File: config.mk
export PLATFORM = asap7
export DESIGN_NAME = app_mult_signed_pipe
export DESIGN_NICKNAME = d
export VERILOG_FILES = /design/src/rtl/app_mult_pkg.sv /design/src/rtl/app_booth_row.sv /design/src/rtl/app_mult_signed_pipe.sv
export SDC_FILE = /design/constraint.sdc
export NUM_CORES = 1
export LEC_CHECK = 0
export BUFFER_PORTS_ARGS = -buffer_cell BUFx2_ASAP7_75t_R
export CORE_MARGIN = 3
export CORE_UTILIZATION = 60
export CORNER = BC
export CTS_BUF_LIST = BUFx4_ASAP7_75t_R BUFx8_ASAP7_75t_R BUFx16f_ASAP7_75t_R
export DETAILED_ROUTE_END_ITERATION = 6
export PLACE_DENSITY = 0.9
export SLEW_MARGIN = 20
export SYNTH_ARGS = -nofsm -noshare
export SYNTH_HDL_FRONTEND = slang
export SYNTH_SLANG_ARGS = --single-unit
File: constraint.sdc
# times in ps, capacitances in fF
create_clock -name sys_clk -period 2500 [get_ports sys_clk]
set_input_delay 625 -clock sys_clk [delete_from_list [all_inputs] [get_ports sys_clk]]
set_output_delay 625 -clock sys_clk [all_outputs]
set_load 5 [all_outputs]
File: src/rtl/app_mult_pkg.sv
// Shared width helpers, saturation limits and parameter legality checks
// for the signed Booth multiplier pipeline.
package app_mult_pkg;

  // Width of the exact signed product.
  function automatic int prod_w(input int wa, input int wb);
    return wa + wb;
  endfunction

  // Default accumulator width: product plus eight guard bits.
  function automatic int acc_w(input int wa, input int wb);
    return wa + wb + 8;
  endfunction

  // Number of radix-4 Booth digits needed for a signed multiplier of wb bits.
  function automatic int booth_digits(input int wb);
    return (wb + 1) / 2;
  endfunction

  function automatic int max_w(input int x, input int y);
    return (x > y) ? x : y;
  endfunction

  // Largest value representable in a w-bit signed number.
  function automatic logic signed [127:0] sat_max(input int w);
    return (128'sd1 <<< (w - 1)) - 128'sd1;
  endfunction

  // Smallest value representable in a w-bit signed number.
  function automatic logic signed [127:0] sat_min(input int w);
    return -(128'sd1 <<< (w - 1));
  endfunction

  function automatic bit stages_legal(input int s);
    return (s >= 2) && (s <= 4);
  endfunction

endpackage

File: src/rtl/app_booth_row.sv
// One radix-4 Booth partial-product row: selects 0, +/-a or +/-2a from a
// three-bit multiplier window and places it at its digit weight.
module app_booth_row #(
  parameter int WA    = 16,
  parameter int PW    = 32,
  parameter int SHIFT = 0
) (
  input  logic [WA-1:0] a,
  input  logic [2:0]    sel,
  output logic [PW-1:0] pp
);

  logic signed [PW-1:0] a_ext;
  logic signed [PW-1:0] mag;
  logic                 neg;

  assign a_ext = PW'($signed(a));

  // Decode the Booth window into a signed multiple of a.
  always_comb begin
    mag = '0;
    neg = 1'b0;
    case (sel)
      3'b001, 3'b010: mag = a_ext;
      3'b011:         mag = a_ext <<< 1;
      3'b100: begin
        mag = a_ext <<< 1;
        neg = 1'b1;
      end
      3'b101, 3'b110: begin
        mag = a_ext;
        neg = 1'b1;
      end
      default: mag = '0;
    endcase
    pp = (neg ? -mag : mag) << SHIFT;
  end

endmodule

File: src/rtl/app_mult_signed_pipe.sv
// Pipelined signed multiplier with valid/ready handshake.
// Stage 1 holds the carry-save pair from the Booth array, stage 2 (when
// present) resolves it with the final adder, later stages delay, and the
// output register holds the result.
// Optional feature: define APP_MULT_ACC_EN for a saturating accumulator in
// the output stage (adds acc_clr and sat ports).
module app_mult_signed_pipe
  import app_mult_pkg::*;
#(
  parameter int WA     = 16,
  parameter int WB     = 16,
  parameter int STAGES = 3,
  parameter int ACC_W  = acc_w(WA, WB),
`ifdef APP_MULT_ACC_EN
  localparam bit ACC_EN = 1'b1,
`else
  localparam bit ACC_EN = 1'b0,
`endif
  localparam int RW = ACC_EN ? ACC_W : prod_w(WA, WB)
) (
  input  logic          sys_clk,
  input  logic          sys_rst,
  input  logic          in_valid,
  output logic          in_ready,
  input  logic [WA-1:0] a,
  input  logic [WB-1:0] b,
`ifdef APP_MULT_ACC_EN
  input  logic          acc_clr,
  output logic          sat,
`endif
  output logic          out_valid,
  input  logic          out_ready,
  output logic [RW-1:0] result
);

  localparam int PW = prod_w(WA, WB);
  localparam int ND = booth_digits(WB);
  localparam int NS = STAGES - 1;

  if (!stages_legal(STAGES)) begin : g_bad_stages
    $error("app_mult_signed_pipe: STAGES must be within 2..4");
  end

  logic adv;
  logic out_valid_q, out_valid_d;
  logic [RW-1:0] result_q, result_d;

  assign adv      = !out_valid_q || out_ready;
  assign in_ready = adv;

  // Booth windows over b, sign-extended to an even width with an implicit 0 below bit 0.
  logic [2*ND-1:0] b_ext;
  logic [2*ND:0]   b_win;
  logic [PW-1:0]   pp [ND];

  assign b_ext = (2*ND)'($signed(b));
  assign b_win = {b_ext, 1'b0};

  for (genvar i = 0; i < ND; i++) begin : g_row
    app_booth_row #(
      .WA   (WA),
      .PW   (PW),
      .SHIFT(2 * i)
    ) u_row (
      .a  (a),
      .sel(b_win[2*i+2 -: 3]),
      .pp (pp[i])
    );
  end

  logic [PW-1:0] cs_sum, cs_car, maj;

  // Carry-save reduction of all Booth rows down to a sum/carry pair.
  always_comb begin
    cs_sum = pp[0];
    cs_car = pp[1];
    maj    = '0;
    for (int i = 2; i < ND; i++) begin
      maj    = (cs_sum & cs_car) | (cs_sum & pp[i]) | (cs_car & pp[i]);
      cs_sum = cs_sum ^ cs_car ^ pp[i];
      cs_car = maj << 1;
    end
  end

  logic          vld_q [1:NS];
  logic          vld_d [1:NS];
  logic [PW-1:0] sum_q [1:NS];
  logic [PW-1:0] sum_d [1:NS];
  logic [PW-1:0] car_q [1:NS];
  logic [PW-1:0] car_d [1:NS];
`ifdef APP_MULT_ACC_EN
  logic          clr_q [1:NS];
  logic          clr_d [1:NS];
`endif

  // Advance the internal stages together; stage 2 performs the final add.
  always_comb begin
    for (int k = 1; k <= NS; k++) begin
      vld_d[k] = vld_q[k];
      sum_d[k] = sum_q[k];
      car_d[k] = car_q[k];
`ifdef APP_MULT_ACC_EN
      clr_d[k] = clr_q[k];
`endif
    end
    if (adv) begin
      vld_d[1] = in_valid;
      if (in_valid) begin
        sum_d[1] = cs_sum;
        car_d[1] = cs_car;
`ifdef APP_MULT_ACC_EN
        clr_d[1] = acc_clr;
`endif
      end
      for (int k = 2; k <= NS; k++) begin
        vld_d[k] = vld_q[k-1];
        if (vld_q[k-1]) begin
          if (k == 2) begin
            sum_d[k] = sum_q[k-1] + car_q[k-1];
            car_d[k] = '0;
          end else begin
            sum_d[k] = sum_q[k-1];
            car_d[k] = car_q[k-1];
          end
`ifdef APP_MULT_ACC_EN
          clr_d[k] = clr_q[k-1];
`endif
        end
      end
    end
  end

  logic [PW-1:0] prod;
  assign prod = sum_q[NS] + car_q[NS];

`ifdef APP_MULT_ACC_EN
  // The output register doubles as the accumulator: it always holds the last
  // clamped running sum.
  localparam int SW = max_w(PW, ACC_W) + 1;
  localparam logic signed [SW-1:0] SMAX = SW'(sat_max(ACC_W));
  localparam logic signed [SW-1:0] SMIN = SW'(sat_min(ACC_W));

  logic sat_q, sat_d;
  logic signed [SW-1:0] acc_base, acc_sum;

  assign acc_base = clr_q[NS] ? '0 : SW'($signed(result_q));
  assign acc_sum  = acc_base + SW'($signed(prod));
  assign sat      = sat_q;
`endif

  // Output stage: load a new result only when a valid item leaves the pipe.
  always_comb begin
    out_valid_d = out_valid_q;
    result_d    = result_q;
`ifdef APP_MULT_ACC_EN
    sat_d       = sat_q;
`endif
    if (adv) begin
      out_valid_d = vld_q[NS];
      if (vld_q[NS]) begin
`ifdef APP_MULT_ACC_EN
        if (acc_sum > SMAX) begin
          result_d = ACC_W'(SMAX);
          sat_d    = 1'b1;
        end else if (acc_sum < SMIN) begin
          result_d = ACC_W'(SMIN);
          sat_d    = 1'b1;
        end else begin
          result_d = ACC_W'(acc_sum);
          sat_d    = 1'b0;
        end
`else
        result_d = prod;
`endif
      end
    end
  end

  // All pipeline state; reset discards everything in flight.
  always_ff @(posedge sys_clk or posedge sys_rst) begin
    if (sys_rst) begin
      for (int k = 1; k <= NS; k++) begin
        vld_q[k] <= 1'b0;
        sum_q[k] <= '0;
        car_q[k] <= '0;
`ifdef APP_MULT_ACC_EN
        clr_q[k] <= 1'b0;
`endif
      end
      out_valid_q <= 1'b0;
      result_q    <= '0;
`ifdef APP_MULT_ACC_EN
      sat_q       <= 1'b0;
`endif
    end else begin
      for (int k = 1; k <= NS; k++) begin
        vld_q[k] <= vld_d[k];
        sum_q[k] <= sum_d[k];
        car_q[k] <= car_d[k];
`ifdef APP_MULT_ACC_EN
        clr_q[k] <= clr_d[k];
`endif
      end
      out_valid_q <= out_valid_d;
      result_q    <= result_d;
`ifdef APP_MULT_ACC_EN
      sat_q       <= sat_d;
`endif
    end
  end

  assign out_valid = out_valid_q;
  assign result    = result_q;

endmodule

# Word level (Yosys, flattened, before mapping)
# Index checks and enable logic that the tools add are counted.
# op_classes
n_addsub	9
n_eq_ne	45
muxes	24
n_bitwise	42
n_reduce_logical	28
# ops
op	n
$and 31x31->31	18
$xor 32x32->32	12
$or 31x31->31	12
$pmux 32 s2	1
$eq 3x3->1 const B	21
$pmux 30 s2	1
$pmux 28 s2	1
$pmux 26 s2	1
$pmux 24 s2	1
$pmux 22 s2	1
$eq 3x2->1 const B	14
$pmux 20 s2	1
$pmux 18 s2	1
$add 32x32->32	1
$mux 32	1
$neg 32->32	1
$mux 30	1
$neg 30->30	1
$mux 28	1
$neg 28->28	1
$reduce_or 4->1	7
$mux 26	1
$neg 26->26	1
$mux 24	1
other kinds (16)	46
# totals
register_bits	130
word_cells	155

# Longest topological paths before layout
# Gate-level depths: netlist of the first run.
# depth
word_depth	23
mapped_depth	24

# Cells and area by module
# A second synthesis of the first run with hierarchy kept.
# unflattened
hier_cells	2337
hier_area_um2	279.426
# modules_own_cells
mod	n_inst	cells_each	area_per_inst_um2
app_mult_signed_pipe	1	1181	157.799
app_booth_row (g_row[7].u_row)	1	169	18.240
app_booth_row (g_row[5].u_row)	1	161	16.373
app_booth_row (g_row[1].u_row)	1	147	15.674
app_booth_row (g_row[3].u_row)	1	143	15.076
app_booth_row (g_row[0].u_row)	1	136	14.784
app_booth_row (g_row[2].u_row)	1	139	14.405
app_booth_row (g_row[6].u_row)	1	133	13.720
app_booth_row (g_row[4].u_row)	1	128	13.355

# Worst setup path before layout of the first run
# Ideal clock, no wire load.
# synth_timing
path_type	input -> output
startpoint	in out_ready
endpoint	out in_ready
arrival_ps	687.4
setup_slack_ps	1187.6
stages	3
n_path_buf	1
path_cell_list	NOR2x1 INVx1 BUFx2
# synth_between
elab_chain_len	1
# synth_rtl
element	line	rtl
start: declaration	app_mult_signed_pipe.sv:32	input logic out_ready,
$logic_or 1x1->1	app_mult_signed_pipe.sv:48	assign adv = !out_valid_q || out_ready;
end: declaration	app_mult_signed_pipe.sv:24	output logic in_ready,
# Every way passes these cells.

# Final worst setup path of the first run
# Ends and elaborated chain as after synthesis.

==> results.md, run 1 <==
- M3 usage: 18.19%
- Post-synth top area cell: DFFASRHQNx1
- Worst flop-to-flop path endpoint: sum_q[30]$_DFFE_PP0P_
- Maximum vdd drop: 1.366 mV
- Synth cell count leaders: 191 x INVx1, 153 x OA21x2, 137 x NAND2x1
- Internal Power: 0.5028 mW
- CTS Hold Buffers Added: 0
- Filler cell count: 1560
- Die area: 613.5 um2
- Number of setup buffers added after CTS: 0
- Clock transition at the registers of the reported paths: 11 ps
- Wire length on M3: 2303 um
- Pin count of the biggest net entering global routing: 80
- CTS tree: done
- # diodes: 0
- Final Skew: 8.294 ps
- First-pass GRT wire length: 7085 um
- Status: finished, final reports clean
- Fin crit share: 54.39%
- Synth warnings: 1
- CP Class: in -> out
- Crit path max fanout: 13
- Hold Vio Cnt, Final: 0
- Vias per cell: 8.024
- Critical path capture point type: primary output
- Via count: 15270
- GRT Util Overall: 8.640%
- Setup_tns: 0 ps
- Final WL: 4464 um
- Most repeated library cell on the critical path: BUFx2
- Worst r2r src: car_q[40]$_DFFE_PP0P_
- MaxCap Viol Count: 0
- Sw Ratio: 42.04%
- Worst Max-Slew Pin Slew: 201.2 ps
- Tmin final: 1360 ps
- PwrDens: 3872 mW/mm2
- GR Util M4: 2.187%
- Drt pass-1 iters: 5
- Area share of the largest cell type after synthesis: 22.06%
- Vias in the first global route: 13790
- Most common cell in the synthesized netlist: INVx1
- Setup violators final: 0
- Cell count after placement: 1874
- Critical Path Source Type: input pin
- Main synth FF type: DFFASRHQNx1
- Synthesized area per cell: 0.1276 um2
- Critical Path AT: 735 ps
- Grt total ovfl: 0
- Worst r2r path cells: 24
- Routed len/inst: 2.346 um
- LEAKAGE: 137.1 nW
- Busiest grt layer: M2
- Syn Inst Count: 1657
- Skew-Pair Late Insertion Delay: 82 ps
- Number of CTS-inserted buffers: 17
- GR Util M2: 19.73%
- Combinational power share: 69.2%
- Core footprint: 344.0 um2
- Seq cells post-synth: 123
- Final setup margin: 1140 ps
- Clk Tree Root Cell: BUFx4
- Sequential share of power: 18.7%
- IO Pins: 70
- Detailed Place HPWL: 3429 um
- DRC Markers: 0
- Port bufs: 69
- Async set or reset register ratio after synthesis: 100.0%
- DRT M2 WL: 1408 um
- CP max-delay cell: INVx1
- Clk pwr share: 12.0%
- Sequential share of the synthesized area: 22.06%
- Max stage delay on crit path: 47 ps
- End of the worst hold path: car_q[43]$_DFFE_PP0P_
- Multi-input logic area: 148.1 um2
- Worst relative slew slack: 37.14%
- Hold Path Depth: 1
- Final cell count without fillers: 1903
- Synth cell types: 44
- Die extent in y: 24.77 um
- Starting density of the core: 61.44%
- RSZ-0062 raised after global routing: false
- Post-cts sizing count: 0
- Post-route ant nets: 0
- Clk sinks: 123
- Top cells by area, synth: DFFASRHQNx1 22%, FAx1 11%, XNOR2x2 7.7%
- Post-synthesis instance area: 211.4 um2
- Worst reg2reg setup slack: 1949 ps
- Pre-CTS WS: 1126 ps
- CP required: 1875 ps
- Switch Pwr: 0.3648 mW
- F_max: 735.4 MHz
- Layout Nets: 1903
- DR WL M4: 653 um
- Ratio of cells with drive above 1 in the final layout: 36.90%
- Slew Viols, Final: 0
- Worst hold start: car_q[43]$_DFFE_PP0P_
- Placer Congestion: 0.6113
- Seq. cell area: 46.63 um2
- P&R area growth vs syn: 6.028%
- Num rows: 68
- Die width: 24.77 um
- Worst hold path class: reg -> reg
- CTS Buffer Depth: 2
- H-tree depth: 4
- Crit path cell chain: BUFx2, NOR2x1, INVx1, BUFx2
- Initial drt markers: 513
[how the worst max path moves through the flow]
stage,from,end,slack (ps),cells past startpoint
6_report,out_ready,in_ready,1140,4
5_1_grt,out_ready,in_ready,1136,4
4_1_cts,out_ready,in_ready,1140,4
2_1_floorplan,out_ready,in_ready,1188,3
3_3_place_gp,b[3],sum_q[62]$_DFFE_PP0P_,1142,20
3_5_place_dp,b[3],sum_q[62]$_DFFE_PP0P_,1126,20
[per-layer routing]
metal	up-vias	share of wire, %
M4	99	15
M1	5393	-
M3	1229	52
M7	-	0
M6	0	0
M5	2	2.2
M2	8547	32
[power by group through the flow]
| stage | Clock, mW | Combinational (mW) | Sequential (mW) |
|---|---|---|---|
| after global routing | 0.107 | 0.626 | 0.165 |
| after CTS | 0.105 | 0.602 | 0.163 |
| after detailed placement | 0 | 0.598 | 0.163 |
| after global placement | 0 | 0.591 | 0.162 |
| after floorplan | 0 | 0.545 | 0.159 |
| final | 0.104 | 0.601 | 0.163 |
[cells in the final DEF, fill, tap and decap left out, types with 24 or more instances in the layout]
| cell | n |
|---|---|
| AO21x1 | 116 |
| XOR2x2 | 74 |
| AND2x2 | 97 |
| NOR2x1 | 43 |
| OA21x2 | 153 |
| FAx1 | 110 |
| XNOR2x2 | 102 |
| INVx1 | 190 |
| OR3x1 | 36 |
| DFFASRHQNx1 | 123 |
| AO221x1 | 24 |
| TIEHIx1 | 123 |
| NAND2x1 | 136 |
| AOI21x1 | 30 |
| AND3x1 | 27 |
| AO22x1 | 89 |
| OA211x2 | 29 |
| OR2x2 | 52 |
| BUFx2 | 69 |
[logic make-up (layout without fill, tap and decap cells)]
family,Yosys count,after routing,share of synthesized area (%)
other,1,123,0.02069
xor gates and xnor gates,180,180,13.68
AOI/OAI and AO/OA,503,503,26.97
buffers and inverters,304,292,7.891
and+or+nand+nor,413,413,17.33
DFF,123,123,22.06
adders and majority gates,133,133,12.05
[sequential cells by signal, indices dropped and copies added (netlist names)]
register / cells
result: 32
sum_q: 64
vld_q: 2
car_q: 24
out_valid: 1
[area by class of cell]
| class | instances | share of cell area [%] |
|---|---|---|
| tie cells | 123 | 2.400 |
| multi-input cells | 1229 | 66.10 |
| flip-flops and latches | 123 | 20.80 |
| repair buffers | 71 | 2.322 |
| clock buffers | 21 | 2.583 |
| inverters | 192 | 3.767 |
| well taps | 136 | 1.769 |
| clock inverters | 8 | 0.2537 |
[critical path: cells and delay by family]
| kind | cells | cell delay [ps] |
|---|---|---|
| buf+inv | 3 | 91 |
| simple gates | 1 | 18 |
[stage by stage]
step           utilization (%)  cell area [um2]  power (mW)  hold slack [ps]
2_1_floorplan                -            216.7      0.7045            36.88
3_3_place_gp             63.30            217.8      0.7529            38.55
3_5_place_dp             63.30            217.8      0.7615            39.06
4_1_cts                  65.15            224.1      0.8690            39.27
5_1_grt                  65.15            224.1      0.8976            40.30
6_report                 65.15            224.1      0.8677            39.92
(Power assumes the default switching activity.)
==> inputs of run 2 (changes only) <==
- CORE_UTILIZATION: 60 -> 57
- clock period: 2500 -> 1095 ps (I/O delays scaled with it)
==> run 2 against run 1 <==
  * Hold slack got worse by 0.45 ps
  * Critical endpoint is now sum_q[62]$_DFFE_PP0P_
  * Sequential power increased by 130%
  * Global-route usage decreased by 0.40 points
  * Power increased by 130%
  * Clock skew decreased by 1.0 ps
  * Die area increased by 4.0%
  * Clock power increased by 140%
  * Register-to-register slack got worse by 1400 ps
==> results.md, run 2 (same netlist as run 1, synthesis figures left out) <==
- Die area: 637.9 um2 (was 613.5 um2)
- H-tree depth: 4 (unchanged)
- Crit path cell chain: BUFx2, INVx1, AO21x1, OA211x2, OR5x1, OR4x1, OR5x1, OA211x2, OR2x2, FAx1, NAND2x1, NOR2x1, NOR2x2, XNOR2x1, FAx1, BUFx3, FAx1, INVx1, FAx1, AND3x1, AOI21x1 (was BUFx2, NOR2x1, INVx1, BUFx2)
- Top reg by flops: sum_q (unchanged)
- Setup_tns: 0 ps (unchanged)
- Most repeated library cell on the critical path: FAx1 (was BUFx2)
- Critical path capture point type: register (was primary output)
- Die width: 25.26 um (was 24.77 um)
- Critical Path AT: 957 ps (was 735 ps)
- Status: finished, final reports clean (unchanged)
- Worst hold path class: reg -> reg (unchanged)
- First-pass GRT wire length: 7074 um (was 7085 um)
- Final Skew: 7.290 ps (was 8.294 ps)
- IO Pins: 70 (unchanged)
- Final WL: 4440 um (was 4464 um)
- CP max-delay cell: FAx1 (was INVx1)
- Worst relative slew slack: 37.10% (was 37.14%)
- # diodes: 0 (unchanged)
- MaxCap Viol Count: 0 (unchanged)
- Most frequent cells in the layout: 190 x INVx1, 153 x OA21x2, 136 x NAND2x1 (unchanged)
- Fin crit share: 82.26%
- Final Instance Area: 224.7 um2 (was 224.1 um2)
- LEAKAGE: 137.5 nW (was 137.1 nW)
- Grt total ovfl: 0 (unchanged)
- Ratio of cells with drive above 1 in the final layout: 37.04% (was 36.90%)
- Vias per cell: 7.972 (was 8.024)
- Worst Max-Slew Pin Slew: 201.3 ps (was 201.2 ps)
- CTS Hold Buffers Added: 0 (unchanged)
- CTS Buffer Depth: 2 (unchanged)
- Detailed Place HPWL: 3447 um (was 3429 um)
- Clock transition at the registers of the reported paths: 11 ps (about the same)
- Pin count of the biggest net entering global routing: 66 (was 80)
- DRC Markers: 0 (unchanged)
- WHS: 39.47 ps (was 39.92 ps)
- Slew Viols, Final: 0 (unchanged)
- Critical Path Source Type: input pin (unchanged)
- Filler cell count: 1634 (was 1560)
- Max reg flops: 64 (unchanged)
- Placer Congestion: 0.6156 (was 0.6113)
- Drt pass-1 iters: 4 (was 5)
- Clk sinks: 123 (unchanged)
- Setup violators final: 0 (unchanged)
- Starting density of the core: 58.18% (was 61.44%)
- Maximum vdd drop: 3.205 mV (was 1.366 mV)
- Number of setup buffers added after CTS: 0 (unchanged)
- Placed Instance Area: 218.0 um2 (was 217.8 um2)
- Max stage delay on crit path: 68 ps (was 47 ps)
- Hold Vio Cnt, Final: 0 (unchanged)
- Post-cts sizing count: 0 (unchanged)
- GRT Util Overall: 8.241% (was 8.640%)
- Clk Tree Root Cell: BUFx4 (unchanged)
- Number of CTS-inserted buffers: 17 (unchanged)
- P&R area growth vs syn: 6.283% (was 6.028%)
- Initial drt markers: 508 (was 513)
- F_max: 1110 MHz
- Via count: 15240 (was 15270)
- Core footprint: 363.3 um2 (was 344.0 um2)
- Post-route ant nets: 0 (unchanged)
- CP Class: in -> reg (was in -> out)
- RSZ-0062 raised after global routing: false (unchanged)
- Tmin final: 900.8 ps
- Most common cell after layout, fill and taps aside: INVx1 (unchanged)
- CTS tree: done (unchanged)
- CP required: 1151 ps (was 1875 ps)
- Vias in the first global route: 13850 (was 13790)
- Port bufs: 69 (unchanged)
- Crit path max fanout: 24 (was 13)
- Die extent in y: 25.26 um (was 24.77 um)
- PwrDens: 8809 mW/mm2 (was 3872 mW/mm2)
- Skew-Pair Late Insertion Delay: 81 ps (was 82 ps)
- Num rows: 70 (was 68)
- Routed len/inst: 2.323 um (was 2.346 um)
- Layout Nets: 1904 (was 1903)
[run 2: area by class of cell]
| cell class | count | area, um2 | share of cell area, % |
|---|---|---|---|
| tie | 123 | 5.380 | 2.395 |
| clock buffer | 19 | 5.584 | 2.486 |
| timing repair buffer | 72 | 5.293 | 2.356 |
| multi-input combinational | 1229 | 148.1 | 65.94 |
| sequential | 123 | 46.63 | 20.75 |
| clock inverter | 13 | 1.108 | 0.4932 |
| tap | 140 | 4.082 | 1.817 |
| inverter | 192 | 8.442 | 3.758 |
[run 2: final timing paths]
check	from	endpoint	slack [ps]	cells after the start
max	b[3]	sum_q[62]$_DFFE_PP0P_	194	21
min	car_q[41]$_DFFE_PP0P_	car_q[41]$_DFFE_PP0P_	39	1
max reg2reg	car_q[40]$_DFFE_PP0P_	sum_q[30]$_DFFE_PP0P_	552	24
min reg2reg	car_q[41]$_DFFE_PP0P_	car_q[41]$_DFFE_PP0P_	39	1
max in group asynchronous	sys_rst	car_q[52]$_DFFE_PP0P_	745	3
min in group asynchronous	sys_rst	result[7]$_DFFE_PP0P_	222	2
[run 2: worst max-delay path: cells and delay by family]
family / cells / cell delay [ps]
and+or+nand+nor: 8 / 228
AOI/OAI and AO/OA: 4 / 94
xor gates and xnor gates: 1 / 20
buffers and inverters: 4 / 134
adders and majority gates: 4 / 196
[run 2: where the power goes]
part	total [mW]	internal (mW)	switching (mW)
clock network	0.246	0.158	0.0880
registers	0.371	0.295	0.0751
logic	1.36	0.694	0.668
total	1.98	1.15	0.831
[run 2: per-layer routing]
metal  track usage [%]  wire length (um)  up-vias
M5               1.501                90        0
M7                   0                 0        -
M6                   0                 0        0
M3               17.26              2273     1225
M1                   -                 -     5405
M2               19.07              1469     8520
M4               1.948               606       85
[run 2: per-stage QoR]
stage	std cells	total power [mW]	worst slack (ps)	util, %
after floorplan	1779	1.608	202.1	-
after global placement	1879	1.713	145.6	59.99
after detailed placement	1879	1.733	132.1	59.99
after CTS	1911	1.983	206.2	61.83
after global routing	1911	2.050	178.4	61.83
final	1911	1.979	194.2	61.83
==> inputs of run 3 (changes only) <==
- CORE_UTILIZATION: 57 -> 60
- clock period: 1095 -> 850 ps (I/O delays scaled with it)
==> run 3 against run 2 <==
  * Clock power is 31% higher
  * Global-route usage rose by 0.41 points
  * Die area decreased by 3.8%
  * Highest routed layer unchanged
  * Flip-flop and latch count did not move
  * Core utilization grew 4.2 points
  * Critical endpoint unchanged
==> results.md, run 3 (same netlist as run 1, synthesis figures left out) <==
- Most common cell after layout, fill and taps aside: INVx1 (unchanged)
- Starting density of the core: 61.44% (was 58.18%)
- Status: finished, final reports clean (unchanged)
- Die area: 613.5 um2 (was 637.9 um2)
- Worst r2r src: car_q[40]$_DFFE_PP0P_ (unchanged)
- Most frequent cells in the layout: 190 x INVx1, 153 x OA21x2, 136 x NAND2x1 (unchanged)
- Worst Max-Slew Pin Slew: 203.1 ps (was 201.3 ps)
- Post-cts sizing count: 0 (unchanged)
- Wire length on M3: 2320 um (was 2273 um)
- Pre-CTS WS: -42.49 ps (was 132.1 ps)
- Max reg flops: 64 (unchanged)
- PwrDens: 11300 mW/mm2 (was 8809 mW/mm2)
- DRC Markers: 0 (unchanged)
- Number of setup buffers added after CTS: 0 (unchanged)
- Maximum vdd drop: 4.164 mV (was 3.205 mV)
- DR WL M4: 609 um (was 606 um)
- CTS tree: done (unchanged)
- Hold Vio Cnt, Final: 0 (unchanged)
- Fin crit share: 96.93%
- Filler cell count: 1539 (was 1634)
- Ratio of cells with drive above 1 in the final layout: 37.92% (was 37.04%)
- Clk Tree Root Cell: BUFx4 (unchanged)
- WHS: 38.93 ps (was 39.47 ps)
- Clk sinks: 123 (unchanged)
- Detailed Place HPWL: 3455 um (was 3447 um)
- Crit path max fanout: 7 (was 24)
- Port bufs: 69 (unchanged)
- Worst relative slew slack: 36.52% (was 37.10%)
- CTS Hold Buffers Added: 0 (unchanged)
- Number of CTS-inserted buffers: 17 (unchanged)
- Final cell count without fillers: 1932 (was 1911)
- Critical path capture point type: register (unchanged)
- Pin count of the biggest net entering global routing: 68 (was 66)
- Core footprint: 344.0 um2 (was 363.3 um2)
- MaxCap Viol Count: 0 (unchanged)
- Final setup margin: 26.11 ps (was 194.2 ps)
- Worst hold path class: reg -> reg (unchanged)
- Post-route ant nets: 0 (unchanged)
- GRT Util Overall: 8.654% (was 8.241%)
- Critical Path AT: 878 ps (was 957 ps)
- Crit path from: b[1] (was b[3])
- Layout Nets: 1929 (was 1904)
- First-pass GRT wire length: 7162 um (was 7074 um)
- Final Skew: 7.446 ps (was 7.290 ps)
- Top reg by flops: sum_q (unchanged)
- Placed Instance Area: 220.1 um2 (was 218.0 um2)
- Tmin final: 823.9 ps
- Clock transition at the registers of the reported paths: 11 ps (about the same)
- Vias per cell: 7.937 (was 7.972)
- Cell count after placement: 1900 (was 1879)
- Slew Viols, Final: 0 (unchanged)
- Die extent in y: 24.77 um (was 25.26 um)
- RSZ-0062 raised after global routing: false (unchanged)
- Setup violators final: 0 (unchanged)
- P&R area growth vs syn: 7.449% (was 6.283%)
- Skew-Pair Late Insertion Delay: 79 ps (was 81 ps)
- CTS Buffer Depth: 2 (unchanged)
- LEAKAGE: 139.4 nW (was 137.5 nW)
- CP required: 904 ps (was 1151 ps)
- Drt pass-1 iters: 5 (was 4)
- F_max: 1214 MHz
- Die width: 24.77 um (was 25.26 um)
- Placer Congestion: 0.6029 (was 0.6156)
- Num rows: 68 (was 70)
- Grt total ovfl: 0 (unchanged)
- Worst r2r path cells: 24 (unchanged)
- CP Class: in -> reg (unchanged)
- Via count: 15340 (was 15240)
- DRT M2 WL: 1444 um (was 1469 um)
- H-tree depth: 4 (unchanged)
- Final WL: 4456 um (was 4440 um)
- Hold Path Depth: 1 (unchanged)
- Critical Path Source Type: input pin (unchanged)
- Worst hold start: car_q[43]$_DFFE_PP0P_ (was car_q[41]$_DFFE_PP0P_)
- Initial drt markers: 490 (was 508)
- # diodes: 0 (unchanged)
- Vias in the first global route: 13830 (was 13850)
- IO Pins: 70 (unchanged)
- Final Instance Area: 227.1 um2 (was 224.7 um2)
- Routed len/inst: 2.306 um (was 2.323 um)
==> run 3: routing by layer <==
layer / global-route usage [%] / vias to the layer above / part of all wire (%)
M1: - / 5452 / -
M2: 19.91 / 8613 / 32
M3: 18.44 / 1190 / 52
M4: 1.861 / 80 / 14
M5: 1.447 / 0 / 1.8
M6: 0 / 0 / 0
M7: 0 / - / 0
==> run 3: path summary, 6_finish.rpt <==
kind	slack, ps	endpoint
worst max-delay path	26	sum_q[62]$_DFFE_PP0P_
worst min register to register	39	car_q[43]$_DFFE_PP0P_
min in group asynchronous	154	result[7]$_DFFE_PP0P_
worst max register to register	307	sum_q[30]$_DFFE_PP0P_
worst min-delay path	39	car_q[43]$_DFFE_PP0P_
max in group asynchronous	566	sum_q[55]$_DFFE_PP0P_
==> run 3: final cells by class <==
cell class	instances	area (um2)	share of cell area, %
multi-input cells	1229	148.1	65.23
flip-flops and latches	123	46.63	20.53
inverters	192	8.442	3.717
repair buffers	97	7.538	3.319
clock buffers	20	5.759	2.536
tie cells	123	5.380	2.369
well taps	136	3.966	1.746
clock inverters	12	1.268	0.5585
==> run 3: per-stage QoR <==
step	TNS (ps)	power (mW)	utilization (%)
2_1_floorplan	0	2.072	-
3_3_place_gp	-62.28	2.209	63.98
3_5_place_dp	-101.6	2.237	63.98
4_1_cts	0	2.569	66.02
5_1_grt	0	2.655	66.02
6_report	0	2.565	66.02
==> run 3: worst max-delay path, stage by stage <==
cell and delay [ps]:
BUFx2 20, OR2x2 23, AO21x1 19, OA211x2 30, OR5x1 40, OR4x1 34, OR5x1 40, OA211x2 29
OR2x2 25, FAx1 46, NAND2x1 31, NOR2x1 18, NOR2x2 11, XNOR2x1 19, FAx1 93, FAx1 97
INVx1 25, FAx1 34, AND3x1 18, AOI21x1 9
==> run 3: power breakdown <==
| part | switching [mW] | internal [mW] | total [mW] | leakage (nW) |
|---|---|---|---|---|
| Combinational | 0.868 | 0.897 | 1.77 | 118 |
| Clock | 0.114 | 0.209 | 0.323 | 6.55 |
| Sequential | 0.0971 | 0.380 | 0.478 | 14.9 |
